<file path="config.mk">
export PLATFORM = ihp-sg13g2
export DESIGN_NAME = seq_controller
export DESIGN_NICKNAME = d
export VERILOG_FILES = /design/src/rtl/seq_controller_pkg.sv /design/src/rtl/seq_phase_cnt.sv /design/src/rtl/seq_controller.sv
export SDC_FILE = /design/constraint.sdc
export NUM_CORES = 1
export LEC_CHECK = 0
export BUFFER_PORTS_ARGS = -buffer_cell sg13g2_buf_4
export CAP_MARGIN = 20
export CORE_AREA = 18 18 81 84
export CTS_CLUSTER_DIAMETER = 200
export CTS_CLUSTER_SIZE = 8
export DETAILED_ROUTE_END_ITERATION = 16
export DIE_AREA = 0 0 99 102
export HOLD_SLACK_MARGIN = 0.12
export PLACE_DENSITY_LB_ADDON = 0.12
export SLEW_MARGIN = 20
export SYNTH_ARGS = -nofsm -noshare
export SYNTH_HDL_FRONTEND = slang
export SYNTH_SLANG_ARGS = --single-unit
export TNS_END_PERCENT = 50
</file>
<file path="constraint.sdc">
create_clock -name clk -period 1.3 [get_ports clk]
set_input_delay 0.195 -clock clk [delete_from_list [all_inputs] [get_ports clk]]
set_output_delay 0.195 -clock clk [all_outputs]
set_load 0.03 [all_outputs]
</file>
<file path="src/rtl/seq_controller_pkg.sv">
// Shared types and constants for the two-memory sequencer: state encodings, default phase lengths, length check.
// Latency: none (package only).
// Backpressure: not applicable.
package seq_controller_pkg;

    // State encodings; the same 3-bit values are exported on the phase port
    typedef enum logic [2:0] {
        ST_IDLE = 3'd0,
        ST_FILL = 3'd1,
        ST_SCAN = 3'd2,
        ST_XWR  = 3'd3,
        ST_XINC = 3'd4,
        ST_DONE = 3'd5
    } state_e;

    localparam int DEF_FILL_LEN = 8;
    localparam int DEF_SCAN_LEN = 2;
    localparam int DEF_XFER_LEN = 4;
    localparam int DEF_CNT_W    = 8;

    // A phase length must be at least 1 and must fit the counter after the -1 preload
    function automatic bit len_ok(input int len, input int cnt_w);
        longint max_len;
        max_len = (longint'(1) << cnt_w) - 1;
        return (len >= 1) && (longint'(len) <= max_len);
    endfunction

endpackage

</file>
<file path="src/rtl/seq_phase_cnt.sv">
// Loadable down counter that times each sequencer phase; zero flag ends the phase.
// Latency: load/dec/clear take effect on the next clock edge; zero is decoded from the registered count.
// Backpressure: none; the controller drives it every cycle.
module seq_phase_cnt
#(
    parameter int CNT_W = 8
)
(
    input  logic             clk,
    input  logic             reset,
    input  logic             load,
    input  logic             dec,
    input  logic             clear,
    input  logic [CNT_W-1:0] load_val,
    output logic             zero
);

    logic [CNT_W-1:0] cnt_q;
    logic [CNT_W-1:0] cnt_d;

    // Clear wins over load, load wins over decrement
    always_comb begin
        cnt_d = cnt_q;
        if (clear) begin
            cnt_d = '0;
        end else if (load) begin
            cnt_d = load_val;
        end else if (dec) begin
            cnt_d = cnt_q - CNT_W'(1);
        end
    end

    // Count register, cleared by the asynchronous active-low reset
    always_ff @(posedge clk or negedge reset) begin
        if (!reset) begin
            cnt_q <= '0;
        end else begin
            cnt_q <= cnt_d;
        end
    end

    assign zero = (cnt_q == '0);

endmodule

</file>
<file path="src/rtl/seq_controller.sv">
// Sequencer: fill A, scan A, alternate B write/increment, then a one-cycle done pulse. Optional macro SEQ_CONTROLLER_AUTO_RESTART_EN.
// Latency: start sampled in IDLE at edge k puts FILL strobes out after edge k; all outputs are registered Moore decodes.
// Backpressure: none; start is ignored while busy (no queuing), abort forces IDLE on the next edge.
module seq_controller
    import seq_controller_pkg::*;
#(
    parameter int FILL_LEN = DEF_FILL_LEN,
    parameter int SCAN_LEN = DEF_SCAN_LEN,
    parameter int XFER_LEN = DEF_XFER_LEN,
    parameter int CNT_W    = DEF_CNT_W
)
(
    input  logic       clk,
    input  logic       reset,
    input  logic       start,
    input  logic       abort,
    output logic       wea,
    output logic       inca,
    output logic       web,
    output logic       incb,
    output logic       busy,
    output logic       done,
    output logic [2:0] phase
);

    // Reject zero or oversized phase lengths when the design is elaborated
    if (!len_ok(FILL_LEN, CNT_W)) begin : g_bad_fill_len
        $error("seq_controller: FILL_LEN out of range for CNT_W");
    end
    if (!len_ok(SCAN_LEN, CNT_W)) begin : g_bad_scan_len
        $error("seq_controller: SCAN_LEN out of range for CNT_W");
    end
    if (!len_ok(XFER_LEN, CNT_W)) begin : g_bad_xfer_len
        $error("seq_controller: XFER_LEN out of range for CNT_W");
    end

    // Counter preloads are length-1 so the phase ends on the cycle the counter reads zero
    localparam logic [CNT_W-1:0] FILL_LD = CNT_W'(FILL_LEN - 1);
    localparam logic [CNT_W-1:0] SCAN_LD = CNT_W'(SCAN_LEN - 1);
    localparam logic [CNT_W-1:0] XFER_LD = CNT_W'(XFER_LEN - 1);

    state_e           state_q, state_d;
    logic             wea_q, wea_d;
    logic             inca_q, inca_d;
    logic             web_q, web_d;
    logic             incb_q, incb_d;
    logic             busy_q, busy_d;
    logic             done_q, done_d;
    logic             cnt_load, cnt_dec, cnt_clr, cnt_zero;
    logic [CNT_W-1:0] cnt_ld_val;

    seq_phase_cnt #(
        .CNT_W    (CNT_W)
    ) u_phase_cnt (
        .clk      (clk),
        .reset    (reset),
        .load     (cnt_load),
        .dec      (cnt_dec),
        .clear    (cnt_clr),
        .load_val (cnt_ld_val),
        .zero     (cnt_zero)
    );

    // Next state and counter control; abort overrides every transition
    always_comb begin
        state_d    = state_q;
        cnt_load   = 1'b0;
        cnt_dec    = 1'b0;
        cnt_clr    = 1'b0;
        cnt_ld_val = '0;
        if (abort) begin
            state_d = ST_IDLE;
            cnt_clr = 1'b1;
        end else begin
            case (state_q)
                ST_IDLE: begin
                    if (start) begin
                        state_d    = ST_FILL;
                        cnt_load   = 1'b1;
                        cnt_ld_val = FILL_LD;
                    end
                end
                ST_FILL: begin
                    if (cnt_zero) begin
                        state_d    = ST_SCAN;
                        cnt_load   = 1'b1;
                        cnt_ld_val = SCAN_LD;
                    end else begin
                        cnt_dec = 1'b1;
                    end
                end
                ST_SCAN: begin
                    if (cnt_zero) begin
                        state_d    = ST_XWR;
                        cnt_load   = 1'b1;
                        cnt_ld_val = XFER_LD;
                    end else begin
                        cnt_dec = 1'b1;
                    end
                end
                ST_XWR: begin
                    state_d = ST_XINC;
                end
                ST_XINC: begin
                    if (cnt_zero) begin
                        state_d = ST_DONE;
                    end else begin
                        state_d = ST_XWR;
                        cnt_dec = 1'b1;
                    end
                end
                ST_DONE: begin
`ifdef SEQ_CONTROLLER_AUTO_RESTART_EN
                    state_d    = ST_FILL;
                    cnt_load   = 1'b1;
                    cnt_ld_val = FILL_LD;
`else
                    state_d    = ST_IDLE;
`endif
                end
                default: begin
                    state_d = ST_IDLE;
                    cnt_clr = 1'b1;
                end
            endcase
        end
    end

    // Decode strobes from the next state so the registered outputs line up with state_q
    always_comb begin
        wea_d  = (state_d == ST_FILL);
        inca_d = (state_d == ST_FILL) || (state_d == ST_SCAN);
        web_d  = (state_d == ST_XWR);
        incb_d = (state_d == ST_XINC);
        busy_d = (state_d != ST_IDLE);
        done_d = (state_d == ST_DONE);
    end

    // State register and registered Moore outputs
    always_ff @(posedge clk or negedge reset) begin
        if (!reset) begin
            state_q <= ST_IDLE;
            wea_q   <= 1'b0;
            inca_q  <= 1'b0;
            web_q   <= 1'b0;
            incb_q  <= 1'b0;
            busy_q  <= 1'b0;
            done_q  <= 1'b0;
        end else begin
            state_q <= state_d;
            wea_q   <= wea_d;
            inca_q  <= inca_d;
            web_q   <= web_d;
            incb_q  <= incb_d;
            busy_q  <= busy_d;
            done_q  <= done_d;
        end
    end

    assign wea   = wea_q;
    assign inca  = inca_q;
    assign web   = web_q;
    assign incb  = incb_q;
    assign busy  = busy_q;
    assign done  = done_q;
    assign phase = state_q;

endmodule

</file>
<file path="ihp-sg13g2_excerpts/config.mk">
# Some lines of ihp-sg13g2/config.mk
# A value set with ?= is a default, which the design's own settings replace.
export DONT_USE_CELLS += \
sg13g2_lgcp_1 \
sg13g2_sighold \
sg13g2_slgcp_1 \
sg13g2_dfrbp_2
export MIN_ROUTING_LAYER    ?= Metal2
export MAX_ROUTING_LAYER    ?= Metal5
</file>
<file path="ihp-sg13g2_excerpts/tech.lef">
# Some lines of ihp-sg13g2/lef/sg13g2_tech.lef
LAYER Metal2
  TYPE ROUTING ;
  DIRECTION VERTICAL ;
  PITCH 0.48 ;
  WIDTH 0.20 ;
END Metal2
LAYER Metal3
  TYPE ROUTING ;
  DIRECTION HORIZONTAL ;
  PITCH 0.42 ;
  WIDTH 0.20 ;
END Metal3
LAYER Metal4
  TYPE ROUTING ;
  DIRECTION VERTICAL ;
  PITCH 0.48 ;
  WIDTH 0.20 ;
END Metal4
LAYER Metal5
  TYPE ROUTING ;
  DIRECTION HORIZONTAL ;
  PITCH 0.42 ;
  WIDTH 0.20 ;
END Metal5
# Some lines of ihp-sg13g2/lef/sg13g2_stdcell.lef
SITE CoreSite
  CLASS CORE ;
  SIZE 0.48 BY 3.78 ;
END CoreSite
</file>
<file path="ihp-sg13g2_excerpts/setRC.tcl">
# Some lines of ihp-sg13g2/setRC.tcl
# kohm/um and pF/um, for estimates until the routed wires are extracted.
set_layer_rc -layer Metal2 -resistance 2.53519E-03 -capacitance 1.69121E-04
set_layer_rc -layer Metal3 -resistance 1.54329E-03 -capacitance 1.82832E-04
set_layer_rc -layer Metal4 -resistance 6.31424E-04 -capacitance 1.66454E-04
set_layer_rc -layer Metal5 -resistance 6.84051E-04 -capacitance 8.57431E-05
set_wire_rc -signal -resistance 2.07259E-03 -capacitance 1.73072E-04
set_wire_rc -clock -resistance 2.48603E-03 -capacitance 1.44812E-04
</file>
<file path="ihp-sg13g2_excerpts/cells.lib">
/* An excerpt, not the whole library; the values are those that the flow read. Cells: for some kinds
   of gate, the type with the most total area after synthesis of the first run. Some cells of the
   worst setup path after synthesis of the first run are included. Some of that path's arcs have
   their delay table, with only the index points near the path's slews and loads. Of an arc's
   conditions, only those that set its delay on the path are kept. Further tables are examples, with
   their first few index points only. Other cells, attributes and tables are omitted. */
/* ihp-sg13g2/lib/sg13g2_stdcell_typ_1p20V_25C.lib */
library (sg13g2_stdcell_typ_1p20V_25C) {
  delay_model : table_lookup;
  capacitive_load_unit (1,pf);
  leakage_power_unit : "1pW";
  time_unit : "1ns";
  voltage_unit : "1V";
  nom_temperature : 25;
  nom_voltage : 1.2;
  operating_conditions (sg13g2_stdcell_typ_1p20V_25C) {
    process : 1;
    temperature : 25;
    voltage : 1.2;
  }
  lu_table_template (TIMING_DELAY_7x7ds1) {
    variable_1 : input_net_transition;
    variable_2 : total_output_net_capacitance;
  }
  power_lut_template (passive_POWER_7x1ds1) {
    variable_1 : input_transition_time;
  }
  cell (sg13g2_a21oi_1) {
    area : 9.072;
    cell_leakage_power : 114.477;
    pin (Y) {
      direction : "output";
      function : "!((A1*A2)+B1)";
      max_capacitance : 0.3;
    }
    pin (A1) {
      direction : "input";
      capacitance : 0.00301392;
    }
    pin (A2) {
      direction : "input";
      capacitance : 0.00304949;
    }
    pin (B1) {
      direction : "input";
      capacitance : 0.00287829;
    }
  }
  cell (sg13g2_a22oi_1) {
    area : 10.8486;
    pin (Y) {
      direction : "output";
      function : "!((A1*A2)+(B1*B2))";
      max_capacitance : 0.3;
      timing () {
        related_pin : "B1";
        timing_sense : negative_unate;
        timing_type : combinational;
        when : "(A1 * !A2)";
        cell_fall (TIMING_DELAY_7x7ds1) {
          index_1 ("0.0186, 0.0966");
          index_2 ("0.001, 0.0234, 0.039");
          values ( \
            "0.0392895, 0.132523, 0.196442", \
            "0.0650739, 0.169775, 0.234439" \
          );
        }
      }
    }
    pin (A1) {
      direction : "input";
      capacitance : 0.00310361;
    }
    pin (A2) {
      direction : "input";
      capacitance : 0.00309569;
    }
    pin (B1) {
      direction : "input";
      capacitance : 0.00303787;
    }
    pin (B2) {
      direction : "input";
      capacitance : 0.00301539;
    }
  }
  cell (sg13g2_dfrbpq_1) {
    area : 48.9888;
    cell_leakage_power : 510.516;
    pin (Q) {
      direction : "output";
      function : "IQ";
      max_capacitance : 0.3;
      timing () {
        related_pin : "CLK";
        timing_sense : non_unate;
        timing_type : rising_edge;
        cell_rise (TIMING_DELAY_7x7ds1) {
          index_1 ("0.0186, 0.0966");
          index_2 ("0.0234, 0.039, 0.0648, 0.108");
          values ( \
            "0.221556, 0.264872, 0.336742, 0.456284", \
            "0.259702, 0.303134, 0.374646, 0.494267" \
          );
        }
      }
    }
    pin (CLK) {
      direction : "input";
      capacitance : 0.00276968;
      internal_power () {
        rise_power (passive_POWER_7x1ds1) {
          index_1 ("0.0186, 0.0966");
          values ( \
            "0.0110468, 0.0106605" \
          );
        }
      }
    }
    pin (D) {
      direction : "input";
      capacitance : 0.00141962;
    }
    pin (RESET_B) {
      direction : "input";
      capacitance : 0.00508666;
    }
    ff (IQ,IQN) {
      clear : "RESET_B'";
      clocked_on : "CLK";
      next_state : "D";
    }
  }
  cell (sg13g2_mux2_1) {
    area : 18.144;
    cell_leakage_power : 246.339;
    pin (X) {
      direction : "output";
      function : "(!S*A0)+(S*A1)";
      max_capacitance : 0.3;
      timing () {
        related_pin : "S";
        timing_sense : negative_unate;
        timing_type : combinational;
        when : "(A0 * !A1)";
        cell_fall (TIMING_DELAY_7x7ds1) {
          index_1 ("0.0186, 0.0966, 0.174");
          index_2 ("0.001, 0.0234, 0.039");
          values ( \
            "0.138607, 0.204684, 0.240811", \
            "0.171992, 0.237997, 0.274246", \
            "0.193266, 0.259153, 0.295551" \
          );
        }
      }
    }
    pin (A0) {
      direction : "input";
      capacitance : 0.00278055;
    }
    pin (A1) {
      direction : "input";
      capacitance : 0.00288461;
    }
    pin (S) {
      direction : "input";
      capacitance : 0.00505031;
    }
  }
  cell (sg13g2_nor2_1) {
    area : 7.2576;
    cell_leakage_power : 82.9235;
    pin (Y) {
      direction : "output";
      function : "!(A+B)";
      max_capacitance : 0.3;
    }
    pin (A) {
      direction : "input";
      capacitance : 0.00304068;
    }
    pin (B) {
      direction : "input";
      capacitance : 0.00291906;
    }
  }
  cell (sg13g2_nor2b_2) {
    area : 12.7008;
    pin (Y) {
      direction : "output";
      function : "!(A+!B_N)";
      max_capacitance : 0.6;
      timing () {
        related_pin : "B_N";
        timing_sense : positive_unate;
        timing_type : combinational;
        cell_fall (TIMING_DELAY_7x7ds1) {
          index_1 ("0.0186, 0.0966, 0.174");
          index_2 ("0.001, 0.0468");
          values ( \
            "0.0700496, 0.129777", \
            "0.10684, 0.167617", \
            "0.131482, 0.193655" \
          );
        }
      }
    }
    pin (A) {
      direction : "input";
      capacitance : 0.00567165;
    }
    pin (B_N) {
      direction : "input";
      capacitance : 0.00268047;
    }
  }
  cell (sg13g2_nor3_2) {
    area : 16.3296;
    pin (Y) {
      direction : "output";
      function : "!(A+B+C)";
      max_capacitance : 0.6;
      timing () {
        related_pin : "B";
        timing_sense : negative_unate;
        timing_type : combinational;
        cell_rise (TIMING_DELAY_7x7ds1) {
          index_1 ("0.174, 0.3294");
          index_2 ("0.001, 0.0468");
          values ( \
            "0.103805, 0.324675", \
            "0.121817, 0.374676" \
          );
        }
      }
    }
    pin (A) {
      direction : "input";
      capacitance : 0.00575969;
    }
    pin (B) {
      direction : "input";
      capacitance : 0.0057518;
    }
    pin (C) {
      direction : "input";
      capacitance : 0.00557185;
    }
  }
  cell (sg13g2_xor2_1) {
    area : 14.5152;
    pin (X) {
      direction : "output";
      function : "(A^B)";
      max_capacitance : 0.3;
      timing () {
        related_pin : "A";
        timing_sense : positive_unate;
        timing_type : combinational;
        when : "!B";
        cell_rise (TIMING_DELAY_7x7ds1) {
          index_1 ("0.174, 0.3294");
          index_2 ("0.001, 0.0234");
          values ( \
            "0.133612, 0.266107", \
            "0.170334, 0.302101" \
          );
        }
      }
    }
    pin (A) {
      direction : "input";
      capacitance : 0.00574527;
    }
    pin (B) {
      direction : "input";
      capacitance : 0.00513561;
    }
  }
}
</file>
**Yosys cells after proc, flatten, opt, wreduce, memory -nomap -nowiden**

Cells that the tools add are included.

- Bits in writable memories: 0
- Memory bits (read-only): 0
- Output and inout bits: 9
- Input port bits: 4
- Register bits after elaboration: 17
- Memories kept: 0
- Logic and storage cells: 50
- Latch bits: 0

- $lt $le $gt $ge: 0
- Equal/unequal tests: 10
- $add $sub $neg: 1
- Multipliers: 0
- Div/mod/pow operators: 0
- Shift operators: 0
- Reductions and logical operators: 8
- Muxes and demuxes: 23
- Bitwise operators: 0

Operator list:

| operator | count |
|---|---|
| 2-to-1 mux 8 bit | 3 |
| 2-to-1 mux 3 bit | 7 |
| one-hot mux 3 bit (5 select lines) | 1 |
| equality test 3 x 2 -> 1 bit (second input constant) | 4 |
| equality test 3 bit (second input constant) | 4 |
| 2-to-1 mux 1 bit | 9 |
| one-hot mux 3 bit (3 select lines) | 1 |
| logical NOT 8 bit | 1 |
| subtractor 8 x 1 -> 8 bit (second input constant) | 1 |
| equality test 3 x 1 -> 1 bit (second input constant) | 2 |
| nonzero test 3 bit | 2 |
| OR reduction 6 bit | 1 |
| logical NOT 3 bit | 1 |
| OR reduction 3 bit | 1 |
| 2-to-1 mux 2 bit | 1 |
| one-hot mux 1 bit (2 select lines) | 1 |
| OR reduction 2 bit | 1 |
| logical OR 1 bit | 1 |

**Depth between registers and ports, before layout**

Gate-level depths: netlist of the first run.

- Depth after elaboration: 7
- Depth in mapped cells: 7
- Mapped depth without buffers: 5

**Modules after synthesis**

A second synthesis of the first run with hierarchy kept.

- Cell total of the unflattened synthesis: 112
- Area, all modules: 1832.5 µm²

Modules (own cells, without submodules):

| module | area each (µm²) | times used | cells an instance |
|---|---|---|---|
| seq_controller | 988.8 | 1 | 59 |
| seq_phase_cnt | 843.7 | 1 | 53 |

**Worst setup path before layout of the first run**

OpenSTA, ideal clock, no wires.

- Path kind: reg-to-reg
- Start point: reg state_q[2], in the netlist phase[2]
- End point: reg u_phase_cnt.cnt_q[4]
- Stages on the path, launching flop included: 6
- Setup time: 0.122 ns
- Arrival: 1.019 ns
- Slack: 0.158 ns
- Data required time: 1.178 ns
- Path buffers: 0
- Period minus slack after synthesis: 1.142 ns
- Path through: dfrbpq_1 xor2_1 a22oi_1 nor3_2 mux2_1 nor2b_2

- Cells in the longest elaborated chain, start to end: 6
- Elaborated cells between the ends (all ways): 18
- Those cells by class: 5 x eq/ne; 8 x mux; 5 x reduce/logical

RTL lines:

| element | line | text |
|---|---|---|
| start, declared | seq_controller.sv:42 | `state_e state_q, state_d;` |
| start signal, assigned | seq_controller.sv:150 | `state_q <= state_d;` |
| equality test 3 x 2 -> 1 bit or equality test 3 x 1 -> 1 bit (tied branches) | seq_controller.sv:75 | `case (state_q)` |
| OR reduction 2 bit (no source line) | n/a |  |
| one-hot mux 1 bit (2 select lines) | seq_controller.sv:75 |  |
| 2-to-1 mux 1 bit | seq_controller.sv:71 | `if (abort) begin` |
| 2-to-1 mux 8 bit | seq_phase_cnt.sv:26 | `end else if (load) begin` |
| 2-to-1 mux 8 bit | seq_phase_cnt.sv:24 | `if (clear) begin` |
| end signal, assigned | seq_phase_cnt.sv:38 | `cnt_q <= cnt_d;` |
| end, declared | seq_phase_cnt.sv:18 | `logic [CNT_W-1:0] cnt_q;` |

Several ways; a longest one is shown, not always the timed one.
A chain may end at the register's enable or synchronous reset.

**Final worst setup path of the first run**

- Start point: reg state_q[1], in the netlist phase[1]
- End point: reg u_phase_cnt.cnt_q[6]

Same word-level chain as after synthesis.

**Use of the excerpt's cells after synthesis of the first run**

Instances and area:

| cell type | count | total area (µm²) |
|---|---|---|
| dfrbpq_1 | 17 | 832.8 |
| a21oi_1 | 12 | 108.9 |
| nor2_1 | 13 | 94.3 |
| mux2_1 | 4 | 72.6 |
| nor3_2 | 3 | 49.0 |
| a22oi_1 | 3 | 32.5 |
| nor2b_2 | 2 | 25.4 |
| xor2_1 | 1 | 14.5 |
| other types (21) | 68 | 671.3 |
| total | 123 | 1901.4 |

**Worst setup path after synthesis of the first run, arc by arc**

OpenSTA, ideal clock, no wires.

- Path kind: reg-to-reg
- Clock arrival at the launching flip-flop: 0.0000 ns

Arcs:

| cell type | pins | edge in and out | input slew (ns) | load (pF) | cell delay (ns) |
|---|---|---|---|---|---|
| dfrbpq_1 | CLK->Q | rise->rise | 0.0000 | 0.0570 | 0.3060 |
| xor2_1 | A->X | rise->rise | 0.2378 | 0.0032 | 0.1615 |
| a22oi_1 | B1->Y | rise->fall | 0.0751 | 0.0274 | 0.1760 |
| nor3_2 | B->Y | fall->rise | 0.1836 | 0.0051 | 0.1248 |
| mux2_1 | S->X | rise->fall | 0.0868 | 0.0026 | 0.1726 |
| nor2b_2 | B_N->Y | fall->fall | 0.0352 | 0.0014 | 0.0784 |

- Arrival: 1.0194 ns
- Data required time: 1.1777 ns
- Slack: 0.1584 ns

==> summary.txt, run 1 <==
Cells and area
  – Post-route cell area: 2220 µm²
  – Share of layout cells above drive strength 1: 18.2%
  – Antenna Diode Count: 0
  – Fill cells: 227
  – Layout Cells excl Fill: 159
  – Nets: 162
  – Area grow syn2layout: 16.9%

Global routing
  – Global-route wire length before repair: 5470 µm
  – Metal3 usage in global routing: 8.44%
  – Metal4 GRT Util: 0%
  – Largest net degree at the start of global routing: 9
  – Gr ovfl total: 0
  – Number of global-route vias before repair: 934
  – Gr usage total: 4.99%
  – Grt Metal2 use: 11.8%
  – Layer with the highest usage: Metal2
  – Initial antenna violation count: 0

STA
  – Final period utilization: 93.1%
  – TNS Setup: 0 ns
  – Final hold vios: 0
  – Relative slew slack: 86.5%
  – Final Max Slew Viols: 0
  – Min Tclk post-route: 1.21 ns
  – Final Worst Setup Slack: 0.0891 ns
  – Fmax: 826 MHz
  – Clock Skew: 0.00936 ns
  – Actual slew at the worst max-slew pin: 0.339 ns
  – Pins over their fanout limit: 0
  – Final setup violating endpoints: 0

Synthesis
  – Post-Syn Instances: 123
  – Synth top area cells: dfrbpq_1 (44%), a21oi_1 (5.7%), nor2_1 (5.0%), mux2_1 (3.8%), o21ai_1 (3.8%)
  – Post-synthesis register bit count: 17
  – Seq/Total Area, Yosys: 43.8%
  – Distinct cells, synth: 29
  – Yosys top cell by area: dfrbpq_1
  – Synth top cells by count: dfrbpq_1 (17), nor2_1 (13), a21oi_1 (12)
  – Avg Synthesized Cell Area: 15.5 µm²
  – Syn_nets: 127
  – Post-Synthesis Cell Area: 1900 µm²
  – Post-synth top area share: 43.8%
  – Warnings from Yosys: 1
  – Count leader, synth: dfrbpq_1
  – Ys flop type: dfrbpq_1

CTS
  – Insertion delay to the later sink of the worst-skew pair: 0.19 ns
  – Root buf cell: buf_2
  – H-tree depth: 2
  – CTS Buf Count: 5
  – CTS max path bufs: 2
  – CTS clk-pin slew, worst paths: 0.06 ns
  – Clk sinks: 17
  – CTS tree: done

Power
  – VDD IR-drop max: 4.00 mV
  – Pwr Density: 815 nW/µm²
  – Leakage: 123 nW
  – Tot Pwr: 0.00181 W

Placement
  – I/O Buffers: 12
  – Pre-CTS WS: 0.0629 ns
  – Placed cell area: 2120 µm²
  – GPL Wtd Cong: 0.450
  – Inst Count DP: 147
  – DP Wirelength: 2480 µm

Detailed routing
  – Routed wire length: 3350 µm
  – Vias per Instance: 5.93
  – Post-route ant nets: 0
  – First drt pass iteration count: 4
  – Via Count: 943
  – DRC: 0
  – Wire length per cell: 21.1 µm
  – Initial DRC Count: 71

Critical path
  – Setup crit start kind: flop
  – Crit-path leading delay family: simple AND/OR/NAND/NOR gates
  – Worst Path Buf+Inv: 0
  – Crit path arrival time: 1.29 ns
  – Slowest CP cell: dfrbpq_1
  – Setup crit end kind: flop
  – Worst path required time: 1.38 ns
  – CP Class: reg2reg
  – CP cell instances: nor2b_2, a22oi_1, nor2_2, and2_1, mux2_1
  – Crit-path max FO: 8
  – Critical path's largest stage delay: 0.26 ns

Floorplanning
  – Die ar.: 10100 µm²
  – Core Area: 4010 µm²
  – Num rows: 17
  – Initial Util: 47.4%
  – Die width: 99 µm
  – # IOs: 13
  – Tap Cells: 0
  – Die H: 102 µm

Job
  – Max-Cap Viols: 0

Status
  – Outcome: finished, final reports clean

Min path
  – Worst hold path class: in2reg
-- registers in the layout, indices dropped and copies added, names as in the netlist --
name	cells
done	1
web	1
wea	1
busy	1
inca	1
u_phase_cnt.cnt_q	8
phase	3
incb	1
-- metal layers --
metal / vias to the layer above / routed length (µm)
Metal5: - / 0
Metal4: 0 / 25
Metal3: 12 / 1550
Metal2: 418 / 1770
Metal1: 513 / -
-- metrics by stage --
step | hold WS, ns | utilization [%]
2_1_floorplan | 0.276 | -
3_5_place_dp | 0.309 | 52.9
6_report | 0.148 | 55.4
4_1_cts | 0.137 | 54.4
3_3_place_gp | 0.289 | 52.9
5_1_grt | 0.123 | 55.4
-- final timing paths --
kind | cells past startpoint | from | endpoint | slack, ns
max reg2reg | 5 | phase[1]$_DFF_PN0_ | u_phase_cnt.cnt_q[6]$_DFFE_PN0P_ | 0.09
min | 2 | abort | phase[0]$_DFF_PN0_ | 0.15
min reg2reg | 2 | u_phase_cnt.cnt_q[7]$_DFFE_PN0P_ | u_phase_cnt.cnt_q[7]$_DFFE_PN0P_ | 0.32
min in group asynchronous | 1 | reset | u_phase_cnt.cnt_q[1]$_DFFE_PN0P_ | 0.20
max | 5 | phase[1]$_DFF_PN0_ | u_phase_cnt.cnt_q[6]$_DFFE_PN0P_ | 0.09
max in group asynchronous | 2 | reset | incb$_DFF_PN0_ | 0.82
-- repair_timing --
item | in CTS | in global routing
endpoints found under the setup margin | 0 | 2
gates resized for setup | 0 | 2
hold endpoints to repair | 0 | 1
hold buffers | 0 | 1
setup buffers | 0 | 3
-- layout make-up --
class                           instances  area, µm²  share of cell area, %
Multi-Input combinational cell         90        927                   41.7
Sequential cell                        17        833                   37.5
Inverter                               10       54.4                   2.45
Timing Repair Buffer                   34        347                   15.6
Clock inverter                          3       16.3                  0.735
Clock buffer                            5       45.4                   2.04
-- cell usage in the layout, fill, tap and decap left out --
cell           count
nor2b_2            2
a221oi_1           2
and2_1             4
a22oi_1            3
a21oi_1           12
or3_1              1
dlygate4sd3_1      1
nor2_1            13
o21ai_1            8
a21oi_2            2
mux2_1             4
and3_1             2
nor3_1             7
dfrbpq_1          17
xor2_1             1
inv_1             13
or2_1              3
buf_1             19
a21o_1             3
nor3_2             3
nand2_1            6
nand2b_1           2
nor2_2             2
nand3b_1           1
nand3_1            7
xnor2_1            1
buf_2              7
buf_4             12
nor4_2             1
-- cell families (layout without fill, tap and decap cells) --
family,count (synthesis),after routing,share of synthesized area (%)
AND/OR/NAND/NOR,54,54,27.1
AO/OA/AOI/OAI,30,30,16.3
flip-flops,17,17,43.8
buffers and inverters,16,52,7.44
multiplexers,4,4,3.82
XOR/XNOR,2,2,1.53
-- report_power, final --
part	internal [W]	switching (W)	total, W
Clock	0.0000834	0.000126	0.000210
Combinational	0.000307	0.000415	0.000722
Sequential	0.000830	0.0000507	0.000881
Total	0.00122	0.000592	0.00181
No activity file was read; power rests on OpenSTA's default activity.
==> run 2: changes to the inputs <==
--- a/config.mk
+++ b/config.mk
@@ -13,7 +13,7 @@
 export DETAILED_ROUTE_END_ITERATION = 16
 export DIE_AREA = 0 0 99 102
 export HOLD_SLACK_MARGIN = 0.12
-export PLACE_DENSITY_LB_ADDON = 0.12
+export PLACE_DENSITY = 0.69
 export SLEW_MARGIN = 20
 export SYNTH_ARGS = -nofsm -noshare
 export SYNTH_HDL_FRONTEND = slang
==> summary.txt, run 2 (synthesis results as in run 1) <==
Status
  – Outcome: finished, final reports clean

Cells and area
  – Max reg flops: 8
  – Antenna Diode Count: 0
  – Nets: 152
  – Most frequent cells in the layout: dfrbpq_1 (17), nor2_1 (13), inv_1 (13), a21oi_1 (12), buf_4 (12)
  – Area grow syn2layout: 12.5%
  – Most common cell after layout, fill and taps aside: dfrbpq_1
  – Biggest register: u_phase_cnt.cnt_q
  – Share of layout cells above drive strength 1: 18.8%

STA
  – Final Max Slew Viols: 0
  – Min Tclk post-route: 1.19 ns
  – Clock Skew: 0.00874 ns
  – Actual slew at the worst max-slew pin: 0.368 ns
  – Final hold vios: 0
  – Fmax: 838 MHz
  – TNS Setup: 0 ns
  – Pins over their fanout limit: 0
  – Final period utilization: 91.8%
  – Final setup violating endpoints: 0
  – Relative slew slack: 85.3%
  – RSZ-0062 raised after global routing: false
  – Final Worst Setup Slack: 0.106 ns

Critical path
  – CP most frequent cell: mux2_1
  – Critical path's largest stage delay: 0.25 ns
  – Crit path arrival time: 1.27 ns
  – Crit-path max FO: 8
  – CP Class: reg2reg
  – Worst r2r path cells: 6
  – FF-to-FF Start: phase[2]$_DFF_PN0_
  – Worst path required time: 1.38 ns
  – Slowest CP cell: dfrbpq_1
  – Setup crit start kind: flop
  – CP cell instances: buf_1, nor2_1, mux2_1, a21oi_2, and3_1, mux2_1
  – Setup crit end kind: flop
  – Worst Path Buf+Inv: 1
  – Crit-path leading delay family: simple AND/OR/NAND/NOR gates
  – Reg-to-reg slack, setup: 0.11 ns
  – R2R Path End: u_phase_cnt.cnt_q[6]$_DFFE_PN0P_

Floorplanning
  – Die H: 102 µm
  – Num rows: 17
  – Die ar.: 10100 µm²
  – # IOs: 13
  – Die width: 99 µm
  – Initial Util: 47.4%
  – Core Area: 4010 µm²
  – Tap Cells: 0

Job
  – Max-Cap Viols: 0

Global routing
  – Number of global-route vias before repair: 962
  – Global-route wire length before repair: 5760 µm
  – Initial antenna violation count: 0
  – Gr ovfl total: 0
  – Largest net degree at the start of global routing: 9
  – Gr usage total: 5.23%

Detailed routing
  – Vias per Instance: 6.08
  – Initial DRC Count: 125
  – DRC: 0
  – Wire length per cell: 21.3 µm
  – Via Count: 906
  – Routed wire length: 3180 µm
  – First drt pass iteration count: 4
  – Post-route ant nets: 0

Placement
  – Pre-CTS WS: 0.125 ns
  – DP Wirelength: 2490 µm
  – GPL Wtd Cong: 0.459
  – I/O Buffers: 12

CTS
  – CTS clk-pin slew, worst paths: 0.06 ns
  – H-tree depth: 2
  – CTS Buf Count: 5
  – Clk sinks: 17
  – CTS tree: done
  – Insertion delay to the later sink of the worst-skew pair: 0.19 ns
  – Root buf cell: buf_2
  – CTS max path bufs: 2

Min path
  – Hold EP: u_phase_cnt.cnt_q[1]$_DFFE_PN0P_
  – WHS Path Cells: 2
  – Min-delay src: abort
  – Worst hold path class: in2reg

Power
  – VDD IR-drop max: 8.51 mV
  – Pwr Density: 830 nW/µm²
  – Leakage: 125 nW
-- run 2: layer usage --
| metal | up-vias | track usage, % | wire length, µm |
|---|---|---|---|
| Metal1 | 485 | - | - |
| Metal2 | 415 | 13.6 | 1750 |
| Metal3 | 6 | 7.88 | 1400 |
| Metal4 | 0 | 0 | 26 |
| Metal5 | - | 0 | 0 |
-- run 2: how the worst max path moves through the flow --
| stage | start | endpoint | slack [ns] | cells past startpoint |
|---|---|---|---|---|
| 2_1_floorplan | phase[2]$_DFF_PN0_ | u_phase_cnt.cnt_q[4]$_DFFE_PN0P_ | 0.16 | 5 |
| 3_3_place_gp | phase[1]$_DFF_PN0_ | u_phase_cnt.cnt_q[4]$_DFFE_PN0P_ | 0.15 | 5 |
| 3_5_place_dp | phase[2]$_DFF_PN0_ | u_phase_cnt.cnt_q[6]$_DFFE_PN0P_ | 0.13 | 6 |
| 4_1_cts | phase[2]$_DFF_PN0_ | u_phase_cnt.cnt_q[6]$_DFFE_PN0P_ | 0.10 | 6 |
| 5_1_grt | phase[2]$_DFF_PN0_ | u_phase_cnt.cnt_q[6]$_DFFE_PN0P_ | 0.001 | 6 |
| 6_report | phase[2]$_DFF_PN0_ | u_phase_cnt.cnt_q[6]$_DFFE_PN0P_ | 0.11 | 6 |
-- run 2: layout make-up --
class	instances	area, µm²
fill	245	1870
multi-input combinational	90	927
sequential	17	833
timing repair buffer	24	263
inverter	10	54.4
clock buffer	5	45.4
clock inverter	3	16.3
-- run 2: per-stage QoR --
step / hold slack [ns] / cells / util [%] / power [W] / area [µm²]
floorplan: 0.276 / 123 / - / 0.00147 / 1900
global placement: 0.289 / 141 / 51.8 / 0.00156 / 2080
CTS: 0.157 / 149 / 53.3 / 0.00178 / 2140
global route: 0.136 / 149 / 53.3 / 0.00191 / 2140
detailed placement: 0.305 / 141 / 51.8 / 0.00158 / 2080
finish: 0.169 / 149 / 53.3 / 0.00178 / 2140
-- run 2: power breakdown --
group | internal (W) | switching, W | total (W)
Combinational | 0.000284 | 0.000404 | 0.000688
Clock | 0.0000833 | 0.000121 | 0.000204
Sequential | 0.000830 | 0.0000523 | 0.000883
Total | 0.00120 | 0.000578 | 0.00178
-- run 2: timing repair --
item | 4_1_cts | 5_1_grt
setup endpoints to repair | 0 | 1
setup buffers | 0 | 0
resized for setup | 0 | 1
hold buffers | 0 | 0
==> run 3: changes to the inputs <==
--- a/config.mk
+++ b/config.mk
@@ -13,6 +13,7 @@
 export DETAILED_ROUTE_END_ITERATION = 16
 export DIE_AREA = 0 0 99 102
 export HOLD_SLACK_MARGIN = 0.12
+export MAX_ROUTING_LAYER = Metal4
 export PLACE_DENSITY = 0.69
 export SLEW_MARGIN = 20
 export SYNTH_ARGS = -nofsm -noshare
==> summary.txt, run 3 (synthesis results as in run 1) <==
Floorplanning
  – Die ar.: 10100 µm²
  – Core Area: 4010 µm²
  – # IOs: 13
  – Num rows: 17
  – Initial Util: 47.4%
  – Die H: 102 µm
  – Die width: 99 µm
  – Tap Cells: 0

Global routing
  – Gr usage total: 7.23%
  – Gr ovfl total: 0
  – Initial antenna violation count: 0
  – Global-route wire length before repair: 5770 µm
  – Number of global-route vias before repair: 971
  – Largest net degree at the start of global routing: 9

Critical path
  – Reg-to-reg slack, setup: 0.11 ns
  – Worst Path Buf+Inv: 1
  – Worst r2r path cells: 6
  – CP Class: reg2reg
  – FF-to-FF Start: phase[2]$_DFF_PN0_
  – Setup crit start kind: flop
  – CP cell instances: buf_1, nor2_1, mux2_1, a21oi_2, and3_1, mux2_1
  – Crit path arrival time: 1.27 ns
  – Crit-path max FO: 8
  – Crit-path leading delay family: simple AND/OR/NAND/NOR gates
  – CP most frequent cell: mux2_1
  – Worst path required time: 1.38 ns
  – R2R Path End: u_phase_cnt.cnt_q[6]$_DFFE_PN0P_
  – Setup crit end kind: flop
  – Critical path's largest stage delay: 0.25 ns
  – Slowest CP cell: dfrbpq_1

Job
  – Max-Cap Viols: 0

STA
  – Final Max Slew Viols: 0
  – Final Worst Setup Slack: 0.105 ns
  – Final setup violating endpoints: 0
  – Clock Skew: 0.00933 ns
  – Min Tclk post-route: 1.19 ns
  – TNS Setup: 0 ns
  – RSZ-0062 raised after global routing: false
  – Fmax: 837 MHz
  – Hold_ws: 0.167 ns
  – Relative slew slack: 85.3%
  – Final hold vios: 0
  – Actual slew at the worst max-slew pin: 0.368 ns
  – Final period utilization: 91.9%
  – Pins over their fanout limit: 0

Detailed routing
  – DRC: 0
  – Via Count: 912
  – Vias per Instance: 6.12
  – Initial DRC Count: 94
  – Routed wire length: 3180 µm
  – First drt pass iteration count: 4
  – Wire length per cell: 21.3 µm
  – Post-route ant nets: 0

Cells and area
  – Antenna Diode Count: 0
  – Biggest register: u_phase_cnt.cnt_q
  – Most common cell after layout, fill and taps aside: dfrbpq_1
  – Fill cells: 245
  – Nets: 152
  – Share of layout cells above drive strength 1: 18.8%
  – Max reg flops: 8
  – Most frequent cells in the layout: dfrbpq_1 (17), nor2_1 (13), inv_1 (13), a21oi_1 (12), buf_4 (12)
  – Area grow syn2layout: 12.5%

CTS
  – CTS tree: done
  – CTS max path bufs: 2
  – CTS Buf Count: 5
  – Insertion delay to the later sink of the worst-skew pair: 0.19 ns
  – H-tree depth: 2
  – Clk sinks: 17
  – Root buf cell: buf_2
  – CTS clk-pin slew, worst paths: 0.06 ns

Placement
  – GPL Wtd Cong: 0.570
  – Pre-CTS WS: 0.125 ns
  – I/O Buffers: 12
  – DP Wirelength: 2490 µm

Min path
  – Hold EP: u_phase_cnt.cnt_q[1]$_DFFE_PN0P_
  – WHS Path Cells: 2
  – Worst hold path class: in2reg
  – Min-delay src: abort

Power
  – Leakage: 125 nW
  – VDD IR-drop max: 8.53 mV
  – Pwr Density: 829 nW/µm²

Status
  – Outcome: finished, final reports clean
run 3: area by class of cell:
class / count / area (µm²) / area share [%]
clock buffers: 5 / 45.4 / 2.12
repair buffers: 24 / 263 / 12.3
flip-flops and latches: 17 / 833 / 38.9
inverters: 10 / 54.4 / 2.54
clock inverters: 3 / 16.3 / 0.763
multi-input cells: 90 / 927 / 43.3
run 3: worst max-delay path by stage:
stage,slack [ns],startpoint,cells after the start,end
after global placement,0.15,phase[1]$_DFF_PN0_,5,u_phase_cnt.cnt_q[4]$_DFFE_PN0P_
after detailed placement,0.13,phase[2]$_DFF_PN0_,6,u_phase_cnt.cnt_q[6]$_DFFE_PN0P_
after global routing,0.003,phase[2]$_DFF_PN0_,6,u_phase_cnt.cnt_q[6]$_DFFE_PN0P_
final,0.11,phase[2]$_DFF_PN0_,6,u_phase_cnt.cnt_q[6]$_DFFE_PN0P_
after floorplan,0.16,phase[2]$_DFF_PN0_,5,u_phase_cnt.cnt_q[4]$_DFFE_PN0P_
after CTS,0.10,phase[2]$_DFF_PN0_,6,u_phase_cnt.cnt_q[6]$_DFFE_PN0P_
run 3: through the flow:
stage | instance area, µm² | util, % | power (W) | std cells
4_1_cts | 2140 | 53.3 | 0.00178 | 149
3_5_place_dp | 2080 | 51.8 | 0.00158 | 141
2_1_floorplan | 1900 | - | 0.00147 | 123
5_1_grt | 2140 | 53.3 | 0.00191 | 149
6_report | 2140 | 53.3 | 0.00177 | 149
3_3_place_gp | 2080 | 51.8 | 0.00156 | 141
run 3: what timing repair did:
action / 4_1_cts / 5_1_grt
setup endpoints to repair: 0 / 1
hold endpoints to repair: 0 / 0
setup buffers: 0 / 0
resized for setup: 0 / 1
hold buffers: 0 / 0
run 3: metal layers:
| metal | track usage (%) | part of all wire, % | wire length (µm) | vias to the layer above |
|---|---|---|---|---|
| Metal2 | 13.6 | 54 | 1710 | 411 |
| Metal5 | - | 0 | 0 | - |
| Metal1 | - | - | - | 486 |
| Metal4 | 0 | 1.9 | 59 | 0 |
| Metal3 | 7.88 | 44 | 1400 | 15 |
run 3: power breakdown:
group / switching [W] / internal, W
logic: 0.000403 / 0.000284
registers: 0.0000522 / 0.000831
clock network: 0.000121 / 0.0000833
total: 0.000576 / 0.00120
